--- src/rtl/sdram_arbiter_if.sv ---
// Request/command bundle between the bus masters, the arbiter and the SDRAM controller.
// Handshake: a transfer happens on a rising edge where valid and ready are both high;
// valid may not drop and payload may not change until that edge; ready may depend on valid.
interface sdram_arbiter_if #(
  parameter int N_REQ  = 3,
  parameter int W_ADDR = 25,
  parameter int W_LEN  = 4
);
  logic [N_REQ-1:0]        req_valid;
  logic [N_REQ-1:0]        req_ready;
  logic [N_REQ-1:0]        req_write;
  logic [N_REQ*W_ADDR-1:0] req_addr;
  logic [N_REQ*W_LEN-1:0]  req_len;
  logic                    req_urgent;
  logic                    cmd_valid;
  logic                    cmd_ready;
  logic                    cmd_write;
  logic [W_ADDR-1:0]       cmd_addr;
  logic [W_LEN-1:0]        cmd_len;
  logic                    ctrl_done;
  logic [N_REQ-1:0]        grant;

  modport master (
    output req_valid, req_write, req_addr, req_len, req_urgent, cmd_ready, ctrl_done,
    input  req_ready, cmd_valid, cmd_write, cmd_addr, cmd_len, grant
  );

  modport slave (
    input  req_valid, req_write, req_addr, req_len, req_urgent, cmd_ready, ctrl_done,
    output req_ready, cmd_valid, cmd_write, cmd_addr, cmd_len, grant
  );
endinterface

--- src/rtl/sdram_arbiter.sv ---
// Burst arbiter for the shared SDRAM command port: urgent port 0, then starvation
// override, then round-robin. Grant is held from decision until the controller's ctrl_done.
module sdram_arbiter #(
  parameter int N_REQ    = 3,
  parameter int W_ADDR   = 25,
  parameter int W_LEN    = 4,
  parameter int MAX_SKIP = 4
) (
  input  logic           clk,
  input  logic           rst_n,
  sdram_arbiter_if.slave bus,
  output logic [1:0]     dbg_state
);
  localparam int W_PTR = $clog2(N_REQ);
  localparam logic [3:0] SKIP_MAX = 4'(MAX_SKIP);
  localparam logic [W_PTR:0] N_SUM = (W_PTR + 1)'(N_REQ);

  typedef enum logic [1:0] {IDLE = 2'd0, ISSUE = 2'd1, BUSY = 2'd2} state_t;

  state_t             state, next_state;
  logic               accept;
  logic [W_PTR-1:0]   rr_ptr, owner;
  logic [3:0]         skip_cnt [N_REQ];

  logic               urgent_hit, starve_hit;
  logic [W_PTR-1:0]   starve_idx, rr_off, rr_idx, win;
  logic [2*N_REQ-1:0] rr_view;
  logic [W_PTR:0]     rr_sum, rr_wrap, own_inc;
  logic               sel_write;
  logic [W_ADDR-1:0]  sel_addr;
  logic [W_LEN-1:0]   sel_len;

  // Winner selection; all loops scan downward so the last hit is the lowest index/offset.
  always_comb begin
    urgent_hit = bus.req_urgent & bus.req_valid[0];
    starve_hit = 1'b0;
    starve_idx = '0;
    for (int i = N_REQ - 1; i >= 0; i--) begin
      if (bus.req_valid[i] && skip_cnt[i] == SKIP_MAX) begin
        starve_hit = 1'b1;
        starve_idx = W_PTR'(i);
      end
    end
    rr_view = {bus.req_valid, bus.req_valid} >> rr_ptr;
    rr_off  = '0;
    for (int k = N_REQ - 1; k >= 0; k--) begin
      if (rr_view[k]) rr_off = W_PTR'(k);
    end
    rr_sum  = {1'b0, rr_ptr} + {1'b0, rr_off};
    rr_wrap = rr_sum - N_SUM;
    rr_idx  = (rr_sum >= N_SUM) ? rr_wrap[W_PTR-1:0] : rr_sum[W_PTR-1:0];
    win     = urgent_hit ? '0 : (starve_hit ? starve_idx : rr_idx);
    sel_write = 1'b0;
    sel_addr  = '0;
    sel_len   = '0;
    for (int i = 0; i < N_REQ; i++) begin
      if (win == W_PTR'(i)) begin
        sel_write = bus.req_write[i];
        sel_addr  = bus.req_addr[i*W_ADDR +: W_ADDR];
        sel_len   = bus.req_len[i*W_LEN +: W_LEN];
      end
    end
    own_inc = {1'b0, owner} + (W_PTR + 1)'(1);
  end

  always_ff @(posedge clk or negedge rst_n) begin
    if (!rst_n) state <= IDLE;
    else        state <= next_state;
  end

  always_comb begin
    next_state = state;
    case (state)
      IDLE:    if (|bus.req_valid) next_state = ISSUE;
      ISSUE:   if (bus.cmd_ready)  next_state = BUSY;
      BUSY:    if (bus.ctrl_done)  next_state = IDLE;
      default: next_state = IDLE;
    endcase
  end

  always_comb begin
    accept        = (state == ISSUE) && bus.cmd_ready;
    bus.cmd_valid = (state == ISSUE);
    bus.req_ready = accept ? bus.grant : '0;
    dbg_state     = state;
  end

  // Decision is registered in IDLE; rr_ptr and skip counters move only at acceptance.
  always_ff @(posedge clk or negedge rst_n) begin
    if (!rst_n) begin
      bus.grant     <= '0;
      bus.cmd_write <= 1'b0;
      bus.cmd_addr  <= '0;
      bus.cmd_len   <= '0;
      owner         <= '0;
      rr_ptr        <= '0;
      for (int i = 0; i < N_REQ; i++) skip_cnt[i] <= '0;
    end else begin
      if (state == IDLE && |bus.req_valid) begin
        bus.grant     <= {{(N_REQ-1){1'b0}}, 1'b1} << win;
        bus.cmd_write <= sel_write;
        bus.cmd_addr  <= sel_addr;
        bus.cmd_len   <= sel_len;
        owner         <= win;
      end else if (state == BUSY && bus.ctrl_done) begin
        bus.grant <= '0;
      end
      if (accept) rr_ptr <= (own_inc >= N_SUM) ? '0 : own_inc[W_PTR-1:0];
      for (int i = 0; i < N_REQ; i++) begin
        if (!bus.req_valid[i]) begin
          skip_cnt[i] <= '0;
        end else if (accept) begin
          if (owner == W_PTR'(i))          skip_cnt[i] <= '0;
          else if (skip_cnt[i] != SKIP_MAX) skip_cnt[i] <= skip_cnt[i] + 4'd1;
        end
      end
    end
  end
endmodule

--- src/flat_wrapper.sv ---
// flat-port wrapper written by rule: the top's interface ports become plain ports
module sdram_arbiter_flat 
#(
  parameter int N_REQ    = 3,
  parameter int W_ADDR   = 25,
  parameter int W_LEN    = 4,
  parameter int MAX_SKIP = 4
)
  (clk, rst_n, dbg_state, bus_req_valid, bus_req_write, bus_req_addr, bus_req_len, bus_req_urgent, bus_cmd_ready, bus_ctrl_done, bus_req_ready, bus_cmd_valid, bus_cmd_write, bus_cmd_addr, bus_cmd_len, bus_grant);
  sdram_arbiter_if #(.N_REQ(N_REQ), .W_ADDR(W_ADDR), .W_LEN(W_LEN)) bus_i ();
  input  logic clk;
  input  logic rst_n;
  output logic [1:0] dbg_state;
  input wire logic [$bits(bus_i.req_valid)-1:0] bus_req_valid;
  input wire logic [$bits(bus_i.req_write)-1:0] bus_req_write;
  input wire logic [$bits(bus_i.req_addr)-1:0] bus_req_addr;
  input wire logic [$bits(bus_i.req_len)-1:0] bus_req_len;
  input wire logic [$bits(bus_i.req_urgent)-1:0] bus_req_urgent;
  input wire logic [$bits(bus_i.cmd_ready)-1:0] bus_cmd_ready;
  input wire logic [$bits(bus_i.ctrl_done)-1:0] bus_ctrl_done;
  output wire logic [$bits(bus_i.req_ready)-1:0] bus_req_ready;
  output wire logic [$bits(bus_i.cmd_valid)-1:0] bus_cmd_valid;
  output wire logic [$bits(bus_i.cmd_write)-1:0] bus_cmd_write;
  output wire logic [$bits(bus_i.cmd_addr)-1:0] bus_cmd_addr;
  output wire logic [$bits(bus_i.cmd_len)-1:0] bus_cmd_len;
  output wire logic [$bits(bus_i.grant)-1:0] bus_grant;
  assign bus_i.req_valid = bus_req_valid;
  assign bus_i.req_write = bus_req_write;
  assign bus_i.req_addr = bus_req_addr;
  assign bus_i.req_len = bus_req_len;
  assign bus_i.req_urgent = bus_req_urgent;
  assign bus_i.cmd_ready = bus_cmd_ready;
  assign bus_i.ctrl_done = bus_ctrl_done;
  assign bus_req_ready = bus_i.req_ready;
  assign bus_cmd_valid = bus_i.cmd_valid;
  assign bus_cmd_write = bus_i.cmd_write;
  assign bus_cmd_addr = bus_i.cmd_addr;
  assign bus_cmd_len = bus_i.cmd_len;
  assign bus_grant = bus_i.grant;
  sdram_arbiter #(.N_REQ(N_REQ), .W_ADDR(W_ADDR), .W_LEN(W_LEN), .MAX_SKIP(MAX_SKIP)) u_core (.clk(clk), .rst_n(rst_n), .bus(bus_i), .dbg_state(dbg_state));
endmodule
--- config.mk ---
export PLATFORM = asap7
export DESIGN_NAME = sdram_arbiter_flat
export DESIGN_NICKNAME = d
export VERILOG_FILES = /design/src/rtl/sdram_arbiter_if.sv /design/src/rtl/sdram_arbiter.sv /design/src/flat_wrapper.sv
export SDC_FILE = /design/constraint.sdc
export NUM_CORES = 1
export LEC_CHECK = 0
export ABC_AREA = 1
export BUFFER_PORTS_ARGS = -buffer_cell BUFx2_ASAP7_75t_R
export CELL_PAD_IN_SITES_DETAIL_PLACEMENT = 1
export CELL_PAD_IN_SITES_GLOBAL_PLACEMENT = 1
export CORE_ASPECT_RATIO = 0.5
export CORE_MARGIN = 3
export CORE_UTILIZATION = 35
export CORNER = BC
export CTS_CLUSTER_DIAMETER = 25
export DETAILED_ROUTE_END_ITERATION = 6
export HOLD_SLACK_MARGIN = 6.0
export PLACE_DENSITY_LB_ADDON = 0.1
export RECOVER_POWER = 25
export SLEW_MARGIN = 5
export SYNTH_ARGS = -nofsm -noshare
export SYNTH_HDL_FRONTEND = slang
export SYNTH_SLANG_ARGS = --single-unit
--- constraint.sdc ---
# times in ps, capacitances in fF
create_clock -name clk -period 260 [get_ports clk]
set_clock_uncertainty 15 [all_clocks]
set_input_delay 39 -clock clk [delete_from_list [all_inputs] [get_ports clk]]
set_output_delay 39 -clock clk [all_outputs]
set_load 1 [all_outputs]
==> results.txt, run 1 <==
The detailed placer's ending HPWL is 1428 µm. The count of final setup violators came out at 31. The classification of the worst-slack hold path is input pin to register.

Fill cells in the final layout number 1252. The layout cell share with drive strength beyond 1 came out at 0.4340. The time the final worst path needs with I/O delays and setup is 270.5 ps. The data arrival time of the critical path came out at 287 ps. The final instance area is 82.52 µm².

The largest buffer count on any clock path came out at 2. The slew at the pin closest to its max-slew limit came out at 84.67 ps. The average wire length per cell after detail routing is 2.125 µm. The count of pins over their slew limit came out at 0. Counting tap cells, the placed design contains a total of 747 instances. The total DRC errors in the routed layout came out at 0. The worst vdd rail ir drop came out at around 8.6 mV. The reported leakage power is 43.85 nW. The worst path setup slack after routing came out at -10.47 ps.

The number of distinct library cells after synthesis came out at 29. The die covers 357.1 µm². After synthesis the netlist holds a flip-flop and latch count of between 50 and 60. The maximum number of pins on one net before global-route repair came out at 24. The maximum net fanout on the critical path is 20. The clock net sink count is slightly above 50. The peak per-stage delay on the critical path is 48 ps.

The number of global-route vias before repair is 5483. The combined area of all synthesized cells is 56.03 µm². The signal on the critical path passes through BUFx6f > AND2x4 > NOR2x2 > AND4x1 > AOI21x1 > AND2x2 > OAI21x1 > BUFx6f > AND2x2 > NOR2x1 > AOI21x1.

The count of port buffers added during placement is 136. Among all stages on the critical path, the largest delay is contributed by DFFASRHQNx1_ASAP7_75t_R. The flow ran to the end, but the final reports show violations. The sequential area share after synthesis came out at 0.3450. The floorplan has 32 rows.

The core footprint came out at approximately 150 µm². The placer's final routability congestion estimate is 0.5355. The layout overhead on the synthesized area came out at 47.28%.

Synthesis handed over a netlist of ~480 instances. The die span in y is 14.95 µm. The detail route stage leaves a number of antenna-violating nets equal to 0. The worst pin sits at a relative slew slack of 0.7354. In this run, the number of DRC markers left after iteration 0 of detailed routing was 54. Derived from the worst setup path, the maximum achievable clock frequency is 3.697 GHz.

The H-tree generated during clock tree synthesis spans 2 levels. The die is 23.89 µm wide. The wire length of the first global-routing pass is 2917 µm. The total overflow left after global routing is 0. The first TritonRoute pass finished after 4 iterations.

The number of clock buffers inserted by TritonCTS came out at 5. The number of failing hold endpoints at the final stage is 0. The Yosys warning count is 1. The master cell of the clock root buffer is BUFx4_ASAP7_75t_R. TritonCTS built the clock tree. The diode insertion count for antenna repair came out at 0. The wire length reported by the detailed router came out at 1874 µm. The final cell count without fillers came out at between 800 and 900. The final reports fail on setup timing.

The standard cell area after detailed placement is 72.13 µm². The overall fraction of global-route tracks in use came out at 0.06457. The final critical-path share of the clock period is 1.040. The net count reported at finish is roughly 920. The worst setup path is captured at a register. The average cell area after synthesis came out at 0.1160 µm². In the routed layout, each cell is associated on average with a via count of between 5 and 6. The initial cell density of the core is 0.3639. The ratio of total power to cell area came out at 31830 nW/µm². Setup repair after global routing could not meet its margin everywhere. STA classifies the critical path startpoint as a register.

The number of ports placed on the die boundary is between 100 and 150. The tool flagged a number of max-cap violations equal to 0. The via total after detailed routing came out at 5267.

The clock network latency to the later pin of the worst-skew pair is 45 ps. The clock-pin slew on the worst setup and hold paths came out at 21 ps. By startpoint and endpoint, the worst setup path is classified as register to register. Data on the critical path is required at its endpoint by 277 ps.
[final cells by class]
cell class / instances / area (µm²) / share of cell area
clock buffer: 8 / 0.9331 / 0.01131
inverter: 100 / 4.461 / 0.05406
multi-input combinational: 309 / 30.43 / 0.3687
sequential: 51 / 19.33 / 0.2343
tap: 64 / 1.866 / 0.02261
tie: 51 / 2.231 / 0.02703
timing repair buffer: 299 / 23.27 / 0.2820
[state kept, by name, indices dropped and copies added, names as in the netlist]
| signal | cells |
|---|---|
| u_core.bus.cmd_len | 4 |
| u_core.rr_ptr | 2 |
| u_core.bus.cmd_write | 1 |
| u_core.bus.cmd_addr | 25 |
| u_core.skip_cnt | 12 |
| u_core.bus.grant | 3 |
| u_core.owner | 2 |
| u_core.dbg_state | 2 |
[cell usage after synthesis]
cell,n,share of area
BUFx2_ASAP7_75t_R,10,0.013
NOR3x1_ASAP7_75t_R,1,0.0029
AO21x1_ASAP7_75t_R,29,0.045
OAI21x1_ASAP7_75t_R,45,0.094
AND2x2_ASAP7_75t_R,32,0.050
NAND3x1_ASAP7_75t_R,1,0.0029
OR3x1_ASAP7_75t_R,1,0.0016
OA21x2_ASAP7_75t_R,5,0.0091
BUFx6f_ASAP7_75t_R,1,0.0026
TIEHIx1_ASAP7_75t_R,1,0.00078
NOR2x1_ASAP7_75t_R,53,0.083
OR4x1_ASAP7_75t_R,3,0.0055
AND5x1_ASAP7_75t_R,2,0.0042
AND4x1_ASAP7_75t_R,1,0.0018
AND3x1_ASAP7_75t_R,12,0.019
AO31x2_ASAP7_75t_R,1,0.0042
NOR2x2_ASAP7_75t_R,3,0.0078
XOR2x2_ASAP7_75t_R,1,0.0029
OA211x2_ASAP7_75t_R,1,0.0021
INVx1_ASAP7_75t_R,96,0.075
AO22x1_ASAP7_75t_R,1,0.0023
AND2x4_ASAP7_75t_R,1,0.0026
NAND2x1_ASAP7_75t_R,76,0.12
BUFx3_ASAP7_75t_R,10,0.016
DFFASRHQNx1_ASAP7_75t_R,51,0.35
INVx2_ASAP7_75t_R,4,0.0042
BUFx4_ASAP7_75t_R,1,0.0018
AO32x1_ASAP7_75t_R,3,0.0062
AOI21x1_ASAP7_75t_R,37,0.077
[cells in the final DEF (no fill, tap or decap), types with 2 or more instances in the layout]
master and count:
AND2x2_ASAP7_75t_R 31, AND2x4_ASAP7_75t_R 2, AND3x1_ASAP7_75t_R 12, AND5x1_ASAP7_75t_R 2, AO21x1_ASAP7_75t_R 29, AO32x1_ASAP7_75t_R 3
AOI21x1_ASAP7_75t_R 37, BUFx2_ASAP7_75t_R 263, BUFx3_ASAP7_75t_R 21, BUFx4_ASAP7_75t_R 5, BUFx6f_ASAP7_75t_R 16, BUFx8_ASAP7_75t_R 2
DFFASRHQNx1_ASAP7_75t_R 51, INVx1_ASAP7_75t_R 96, INVx2_ASAP7_75t_R 2, INVx3_ASAP7_75t_R 2, NAND2x1_ASAP7_75t_R 76, NOR2x1_ASAP7_75t_R 53
NOR2x2_ASAP7_75t_R 3, OA21x2_ASAP7_75t_R 5, OAI21x1_ASAP7_75t_R 45, OR4x1_ASAP7_75t_R 3, TIEHIx1_ASAP7_75t_R 51
[stage by stage]
step	total power, mW	util	hold WS [ps]	setup WS [ps]	setup TNS [ps]
finish	2.626	0.5360	8.001	-10.47	-243.9
global route	2.754	0.5360	7.035	-19.78	-553.3
CTS	2.638	0.5352	6.018	-10.44	-231.1
detailed placement	2.401	0.4685	27.35	-9.735	-193.5
global placement	2.392	0.4685	26.36	-8.059	-126.6
floorplan	1.938	-	7.097	-11.92	-301.6
[per-layer routing]
metal	part of all wire	track usage	routed length [µm]	vias to the layer above
M5	0.099	0.03787	185	0
M4	0.13	0.04358	238	107
M6	0	0	0	0
M2	0.31	0.1100	580	2785
M3	0.46	0.1265	870	273
M1	-	-	-	2102
M7	0	0	0	-
[what timing repair did]
item	CTS	global route
setup buffers	1	0
resized for setup	3	2
hold buffers	126	0
setup endpoints to repair	31	33
endpoints found under the hold margin	60	0
pin swaps	0	0
[kinds of logic after synthesis]
logic type	after synthesis	synth area share
buf+inv	122	0.1122
flops	51	0.3450
simple gates	186	0.2992
other cells	1	0.0007806
xor+xnor	1	0.002862
compound gates	122	0.2399
[worst max-delay path, delay by kind of cell, from the launching register on]
family | cells | cell delay, ps
and+or+nand+nor | 6 | 103
DFF | 1 | 48
buffers and inverters | 2 | 43
AOI/OAI and AO/OA | 3 | 38
[power breakdown]
group          internal, mW  leakage, nW  switching, mW
Combinational         0.807         37.3           1.08
Sequential            0.480         5.82         0.0795
Clock                0.0859        0.728         0.0965
[final timing paths]
| check | to | slack [ps] | from | cells past startpoint |
|---|---|---|---|---|
| max in group asynchronous | u_core.bus.cmd_len[2]$_DFFE_PN0P_ | 164 | rst_n | 4 |
| worst min-delay path | u_core.dbg_state[1]$_DFFE_PN0P_ | 8 | bus_ctrl_done | 4 |
| worst max register to register | u_core.bus.cmd_addr[22]$_DFFE_PN0P_ | -10 | u_core.rr_ptr[0]$_DFFE_PN0P_ | 11 |
| min in group asynchronous | u_core.rr_ptr[0]$_DFFE_PN0P_ | 10 | rst_n | 3 |
| worst min register to register | u_core.skip_cnt[9]$_DFFE_PN0P_ | 28 | u_core.skip_cnt[9]$_DFFE_PN0P_ | 1 |
| worst max-delay path | u_core.bus.cmd_addr[22]$_DFFE_PN0P_ | -10 | u_core.rr_ptr[0]$_DFFE_PN0P_ | 11 |
Note: power is estimated with default switching activity, not from simulation.
==> run 2, diff against run 1 <==
Settings changed: ABC_CLOCK_PERIOD_IN_PS set to 260, CORE_ASPECT_RATIO 0.5 to unset, CORE_UTILIZATION 35 to 36.
==> run 2 against run 1 <==
The flow still finishes with violations (setup timing). Final cell count up 3.4%. Cell area up 1.3%. Critical path depth up 2. Critical endpoint is now u_core.bus.cmd_addr[3]$_DFFE_PN0P_. Sequential share of layout area down 0.29 points. Global-route usage up 0.32 points. Largest power group unchanged. Combinational power about the same. Maximum frequency down 1.8%. Sequential cell count unchanged.
==> results.txt, run 2 (synthesis gave the netlist of run 1 again) <==
The run finished, with violations left. The final reports fail on setup timing. The worst setup slack for register-to-register paths came out at -16 ps. The residual overflow from global routing is 0. The switching power summed over all nets came out at 1.268 mW. The worst setup path is captured at a register. The worst path setup slack after routing is -15.51 ps. The count of final setup violators came out at 34.

The clock network latency to the later pin of the worst-skew pair came out at between 40 and 50 ps. The clock-pin slew on the worst setup and hold paths came out at roughly 23 ps. The wire-length estimate of the detail-placed layout is 1445 µm. The number of ports placed on the die boundary is ~140.

The average via count per standard cell came out at roughly 5.7. The count of nets left with antenna violations once routing finished came out at 0. The reported leakage power is 44.06 nW. The total DRC errors in the routed layout is 0. The initial cell density of the core came out at 0.3713.

Measured against its own limit, the worst slew margin works out to 0.6677. The endpoint identified for the worst register-to-register timing path is u_core.bus.cmd_addr[3]$_DFFE_PN0P_. The die is 18.48 µm wide. The critical path in this run is classified as register to register.

The flip-flop count of the largest register, all copies and words added came out at 25. The worst-case IR drop observed on VDD is a little over 8 mV. The final critical-path share of the clock period came out at 1.060. TritonCTS built the clock tree. Setup repair after global routing could not meet its margin everywhere.

In the final layout, the share of cells above drive strength 1 is 0.4392. The die span in y is 18.48 µm. The count of pins over their slew limit is 0. The first global-routing pass estimated 2921 µm of wire. The data required time of the critical path came out at 278 ps. The number of global-route vias before repair is 5545. Once placement finished, the instance area stood at 72.86 µm². Entering global routing, the biggest net connects 29 pins. Once layout is done, the placed cells without fillers occupy 83.56 µm².

At the end of routability-driven placement, the weighted congestion stood at 0.5257. The diode insertion count for antenna repair came out at 0. Counting along the longest clock path gives a buffer depth of 2. The total area inside the core boundary comes to 150.9 µm². The largest registers in the layout are u_core.bus.cmd_addr: 25 flops, u_core.skip_cnt: 12 flops, u_core.bus.cmd_len: 4 flops. Of all nets on the critical path, the largest fanout is 15. The switching share of power came out at 0.4799.

The area growth from synthesis to layout is 49.13%. The library cells used most frequently in the layout, excluding fill and tap cells, are BUFx2_ASAP7_75t_R, INVx1_ASAP7_75t_R, NAND2x1_ASAP7_75t_R. The number of stages on the worst hold path came out at 4. For hold timing, the worst endpoint is u_core.dbg_state[0]$_DFFE_PN0P_. The cell sitting at the root of the clock tree is a BUFx4_ASAP7_75t_R. The fraction of power consumed by combinational cells came out at 0.714. The H-tree generated during clock tree synthesis spans 2 levels. The share of power burned in the clock network is 0.073.

The die covers around 340 µm². In the final design database the tool counted 919 nets. The iteration count of the initial detailed-routing pass came out at 4. The upper clock frequency limit is around 3.6 GHz. The wire length reported by the detailed router is 1913 µm. The share of total power dissipated in sequential elements is 0.213. The min-delay analysis places its worst path in the category input pin to register. Port buffering added approximately 140 buffers. The depth of the most critical reg-to-reg path came out at 13. STA classifies the critical path startpoint as a register. In this run the critical register-to-register path is launched from u_core.rr_ptr[0]$_DFFE_PN0P_. In this run, CTS created clock tree buffers numbering 5. The worst path in the final design needs a cycle of 275.5 ps, including I/O delays and setup.

After detailed routing, the average wire length per cell comes to 2.098 µm. The overall fraction of global-route tracks in use came out at 0.06780. The most common library cell in the layout ignoring fill and taps is BUFx2_ASAP7_75t_R. The number of failing hold endpoints at the final stage came out at 0. In this run the most critical hold path is launched from bus_cmd_ready. u_core.bus.cmd_addr holds more flip-flops than any other register.

The clock net sink count is 51. Row generation in the floorplan step produced 45 rows. The number of max-cap violations came out at 0. The setup slack after placement came out at -10.62 ps. The via total after detailed routing came out at 5236. The slew at the pin closest to its max-slew limit is 106.3 ps. The ratio of total power to cell area came out at 31620 nW/µm². Internal power comes to ~1.4 mW. Data on the critical path arrives at its endpoint at 293 ps. In this run, the number of DRC markers left after iteration 0 of detailed routing was between 40 and 50.
==> run 2: worst max path at each step <==
stage	startpoint	cells after the start	end
2_1_floorplan	u_core.rr_ptr[0]$_DFFE_PN0P_	12	u_core.bus.cmd_addr[23]$_DFFE_PN0P_
3_3_place_gp	u_core.rr_ptr[0]$_DFFE_PN0P_	13	u_core.bus.cmd_addr[24]$_DFFE_PN0P_
3_5_place_dp	u_core.rr_ptr[0]$_DFFE_PN0P_	13	u_core.bus.cmd_addr[24]$_DFFE_PN0P_
4_1_cts	u_core.rr_ptr[0]$_DFFE_PN0P_	13	u_core.bus.cmd_addr[14]$_DFFE_PN0P_
5_1_grt	u_core.rr_ptr[0]$_DFFE_PN0P_	13	u_core.bus.cmd_write$_DFFE_PN0P_
6_report	u_core.rr_ptr[0]$_DFFE_PN0P_	13	u_core.bus.cmd_addr[3]$_DFFE_PN0P_
==> run 2: power groups by stage <==
stage          Clock [mW]  Sequential [mW]  Combinational [mW]
4_1_cts             0.197            0.563                1.90
2_1_floorplan           0            0.559                1.38
6_report            0.193            0.563                1.89
3_5_place_dp            0            0.570                1.82
5_1_grt             0.205            0.571                1.99
3_3_place_gp            0            0.567                1.80
==> run 2: repair_timing <==
action / CTS / global route
setup buffers: 2 / 0
pin swaps: 0 / 1
setup endpoints to repair: 33 / 35
endpoints found under the hold margin: 61 / 0
hold buffers: 127 / 0
cloned: 1 / 0
gates resized for setup: 8 / 0
==> run 2: final cells by class <==
class	instances	area (µm²)
Fill cell	1258	67.35
Multi-Input combinational cell	309	30.43
Timing Repair Buffer	303	23.46
Sequential cell	51	19.33
Inverter	100	4.491
Tap cell	90	2.624
Tie cell	51	2.231
Clock buffer	7	0.9185
Clock inverter	1	0.07290
==> run 2: stage by stage <==
stage / setup TNS [ps] / hold WS [ps] / power, mW / instances / utilization
after floorplan: -301.6 / 7.097 / 1.938 / 533 / -
after global placement: -96.26 / 31.57 / 2.369 / 774 / 0.4828
after detailed placement: -189.1 / 32.40 / 2.392 / 774 / 0.4828
after CTS: -363.1 / 10.13 / 2.662 / 912 / 0.5537
after global routing: -756.1 / 9.455 / 2.764 / 912 / 0.5537
final: -411.0 / 10.84 / 2.642 / 912 / 0.5537
==> run 2: routing by layer <==
| metal | global-route usage | vias up | routed length (µm) |
|---|---|---|---|
| M3 | 0.1359 | 249 | 899 |
| M4 | 0.04316 | 96 | 228 |
| M1 | - | 2110 | - |
| M5 | 0.03791 | 4 | 177 |
| M6 | 0 | 0 | 0 |
| M2 | 0.1160 | 2777 | 608 |
| M7 | 0 | - | 0 |
==> run 2: critical path, cell delays in order, from the launching register on <==
cell and delay, ps:
DFFASRHQNx1_ASAP7_75t_R 54, BUFx3_ASAP7_75t_R 23, NAND2x1_ASAP7_75t_R 15, AOI21x1_ASAP7_75t_R 11, NOR2x1_ASAP7_75t_R 10, NAND3x1_ASAP7_75t_R 12, NAND2x1_ASAP7_75t_R 16, AND2x2_ASAP7_75t_R 18
OAI21x1_ASAP7_75t_R 13, BUFx6f_ASAP7_75t_R 20, NOR2x2_ASAP7_75t_R 11, BUFx6f_ASAP7_75t_R 17, NAND2x1_ASAP7_75t_R 10, AOI21x1_ASAP7_75t_R 9
==> run 3, diff against run 2 <==
Settings changed: PLACE_DENSITY set to 0.9, PLACE_DENSITY_LB_ADDON 0.1 to unset.
==> run 3 against run 2 <==
The run still ends with setup timing unresolved. Register-to-register slack got worse by 9 ps. Power increased by 6.4%. Wire length up 31%. First-iteration DRC count increased by 60%. Sequential power up 3%. Clock power fell by 2%. Hold slack got worse by 3.9 ps. Count of clock-buffer cells in the layout unchanged. Cell area is 0.14% lower. Via count increased by 11%. Maximum frequency decreased by 3.1%. Final cell count decreased by 1.1%. Critical path type unchanged.
==> results.txt, run 3 (synthesis gave the netlist of run 1 again) <==
The run finished, with violations left. The final reports fail on setup timing. The tightest slew margin relative to the limit is 0.3497. The library cell used most frequently in the layout, excluding fill and tap cells, is BUFx2_ASAP7_75t_R. The total area inside the core boundary comes to around 150 µm². Leaving out fill and tap cells, the most frequent cells in the layout are BUFx2_ASAP7_75t_R, INVx1_ASAP7_75t_R, NAND2x1_ASAP7_75t_R. Walking the worst path, the cells encountered are BUFx6f > AND2x4 > NOR2x2 > AND4x1 > AOI21x1 > AND2x2 > OAI21x1 > BUFx3 > NAND2x1 > NAND2x1 > AOI21x1 > NAND2x1. VDD sags by at most approximately 7.4 mV.

The sequential group share of total power came out at 0.206. The clock network latency to the later pin of the worst-skew pair is approximately 46 ps. STA classifies the critical path startpoint as a register. The largest individual stage delay along the critical path comes from the cell DFFASRHQNx1_ASAP7_75t_R. The number of clock buffers inserted by TritonCTS came out at 5. In the final layout, the registers with the most flip-flops are u_core.bus.cmd_addr: 25 flops, u_core.skip_cnt: 12 flops, u_core.bus.cmd_len: 4 flops. The start point of the critical path is u_core.rr_ptr[0]$_DFFE_PN0P_. The clock net sink count came out at 51. The worst path in the final design needs a cycle of 284.2 ps, including I/O delays and setup. The net count of the finished layout is 910.

STA classifies the critical path endpoint as a register. TritonCTS built the clock tree. For this run, the total global-route usage over all layers was measured as 0.08050. The die span in y is 18.48 µm. The data arrival time of the critical path is 302 ps. After detailed routing, the average wire length per cell comes to 2.783 µm. The depth of the most critical reg-to-reg path came out at 12. Following the worst setup path forward leads to its endpoint at u_core.bus.cmd_addr[8]$_DFFE_PN0P_. Clock-pin slew was measured on the worst setup and hold paths at 22 ps. The layout overhead on the synthesized area came out at 48.92%. The peak per-stage delay on the critical path came out at 54 ps. The number of global-route vias before repair is 5948. For this design the total switching power over the nets is 1.395 mW. The average via count per standard cell came out at 6.457. The tree is rooted in a BUFx4_ASAP7_75t_R. The via total after detailed routing is approximately 5800. The detailed placer's ending HPWL came out at between 1000 and 1500 µm.

The maximum number of pins on one net before global-route repair came out at 52. At the pin with the least slew margin, the transition time is 208.1 ps. The layout cell share with drive strength beyond 1 came out at 0.4397. Final hold analysis gives a worst-case slack of roughly 6.9 ps. The critical path crosses 12 cells after its start point.

The first detailed-routing pass took 4 iterations. For flop-to-flop paths, the worst setup slack is -24 ps. Port buffering added 136 buffers. The total internal power came out at 1.416 mW.

The floorplan die area came out at about 340 µm². The reported leakage power came out at 44.40 nW. The setup slack after placement came out at -13.34 ps. The number of failing hold endpoints at the final stage came to 0. The endpoint of the most critical register-to-register path is u_core.bus.cmd_addr[8]$_DFFE_PN0P_.

The post-layout utilization of the core is 0.5529. The initial cell density of the core is 0.3713. The count of nets left with antenna violations once routing finished came out at 0. The setup path with the least slack is of type register to register. STA puts the critical path data required time at 277 ps. The largest buffer count on any clock path is 2.

At the end of routability-driven placement, the weighted congestion stood at 0.5725. u_core.bus.cmd_addr holds more flip-flops than any other register. The count of pins over their slew limit came out at 0. In the routed design, unresolved DRC markers number 0. The number of buffers and inverters on the critical path is 2. The maximum net fanout on the critical path came out at 13.

The DRC violation total after the first TritonRoute iteration came out at 77. The share of total power dissipated in the clock network is 0.067. The worst path setup slack after routing came out at -24.19 ps. The residual overflow from global routing is 0. The diode insertion count for antenna repair is 0.

The most used cell along the critical path is NAND2x1_ASAP7_75t_R. The die is ~18 µm wide. Setup violations remaining at the end of the flow were counted as 33. In this run the critical register-to-register path is launched from u_core.rr_ptr[0]$_DFFE_PN0P_. Dividing the final minimum period by the clock period gives 1.093.

The number of levels in the clock H-tree came out at 2. In this design, the largest share of critical-path delay is due to simple AND/OR/NAND/NOR gates. The final layout contains routed wiring with a total length of 2510 µm. The register with the most flip-flops in the layout has 25 of them.

The initialized floorplan defines 45 standard-cell rows. The upper clock frequency limit is ~3.5 GHz. The number of ports placed on the die boundary is approximately 140. The switching share of power is 0.4963. In this run the worst hold path is classified as input pin to register. The number of max-cap violations is 0. The ratio of total power to cell area came out at 33690 nW/µm².

Setup repair after global routing could not meet its margin everywhere. The wire length of the first global-routing pass came out at between 3000 and 4000 µm. The fraction of power consumed by combinational cells came out at 0.727.
==> run 3: cell count changes in the layout (fill, tap and decap cells not counted), moves of 3 or more <==
cell | previous run | this run
NOR2x1_ASAP7_75t_R | 53 | 50
NOR2x2_ASAP7_75t_R | 3 | 6
BUFx2_ASAP7_75t_R | 263 | 253
NAND2x1_ASAP7_75t_R | 75 | 72
AND2x2_ASAP7_75t_R | 32 | 28
AND2x4_ASAP7_75t_R | 1 | 5
NAND2x2_ASAP7_75t_R | 1 | 4
==> run 3: repair_timing <==
| item | in CTS | in global routing |
|---|---|---|
| setup buffers | 1 | 1 |
| pin swaps | 1 | 1 |
| hold buffers | 115 | 2 |
| gates resized for setup | 8 | 12 |
| endpoints found under the setup margin | 31 | 33 |
| gates cloned | 2 | 1 |
| hold endpoints to repair | 32 | 3 |
==> run 3: area by class of cell <==
type / instances / area (µm²)
clock buffers: 7 / 0.9185
fillers: 1215 / 67.46
inverters: 100 / 4.505
multi-input cells: 309 / 31.01
flip-flops and latches: 51 / 19.33
well taps: 90 / 2.624
tie cells: 51 / 2.231
repair buffers: 294 / 22.82
==> run 3: worst min-delay path by stage <==
stage / from / end / slack, ps / cells after the start
after floorplan: rst_n / u_core.bus.cmd_addr[0]$_DFFE_PN0P_ / 7 / 0
after global placement: u_core.skip_cnt[9]$_DFFE_PN0P_ / u_core.skip_cnt[9]$_DFFE_PN0P_ / 26 / 1
after detailed placement: u_core.skip_cnt[9]$_DFFE_PN0P_ / u_core.skip_cnt[9]$_DFFE_PN0P_ / 27 / 1
after CTS: bus_req_addr[62] / u_core.bus.cmd_addr[12]$_DFFE_PN0P_ / 6 / 5
after global routing: bus_ctrl_done / u_core.dbg_state[1]$_DFFE_PN0P_ / 7 / 4
final: bus_req_len[3] / u_core.bus.cmd_len[3]$_DFFE_PN0P_ / 7 / 5
==> run 3: tightest hold or removal path: cells and delay by family <==
| kind | cells | cell delay (ps) |
|---|---|---|
| buffers and inverters | 2 | 19 |
| AO/OA/AOI/OAI | 2 | 16 |
| AND/OR/NAND/NOR | 1 | 6 |
==> run 3: power by group through the flow <==
stage	combinational [mW]	sequential, mW	clock (mW)
after floorplan	1.38	0.559	0
after global placement	1.81	0.569	0
after detailed placement	1.85	0.572	0
after CTS	1.92	0.565	0.185
after global routing	2.12	0.585	0.195
final	2.04	0.578	0.189
==> run 3: stage by stage <==
| step | power, mW | instances | TNS, ps | cell area, µm² |
|---|---|---|---|---|
| 6_report | 2.811 | 902 | -598.6 | 83.44 |
| 5_1_grt | 2.899 | 902 | -932.9 | 83.44 |
| 4_1_cts | 2.673 | 898 | -353.5 | 82.55 |
| 3_5_place_dp | 2.420 | 773 | -221.2 | 72.77 |
| 3_3_place_gp | 2.376 | 773 | -96.05 | 72.77 |
| 2_1_floorplan | 1.938 | 533 | -301.6 | 58.31 |
==> run 3: routing by layer <==
metal	up-vias	global-route usage	wire length, µm
M1	2091	-	-
M2	3132	0.1167	652
M3	462	0.1894	1321
M4	139	0.04179	310
M5	0	0.04152	225
M6	0	0	0
M7	-	0	0
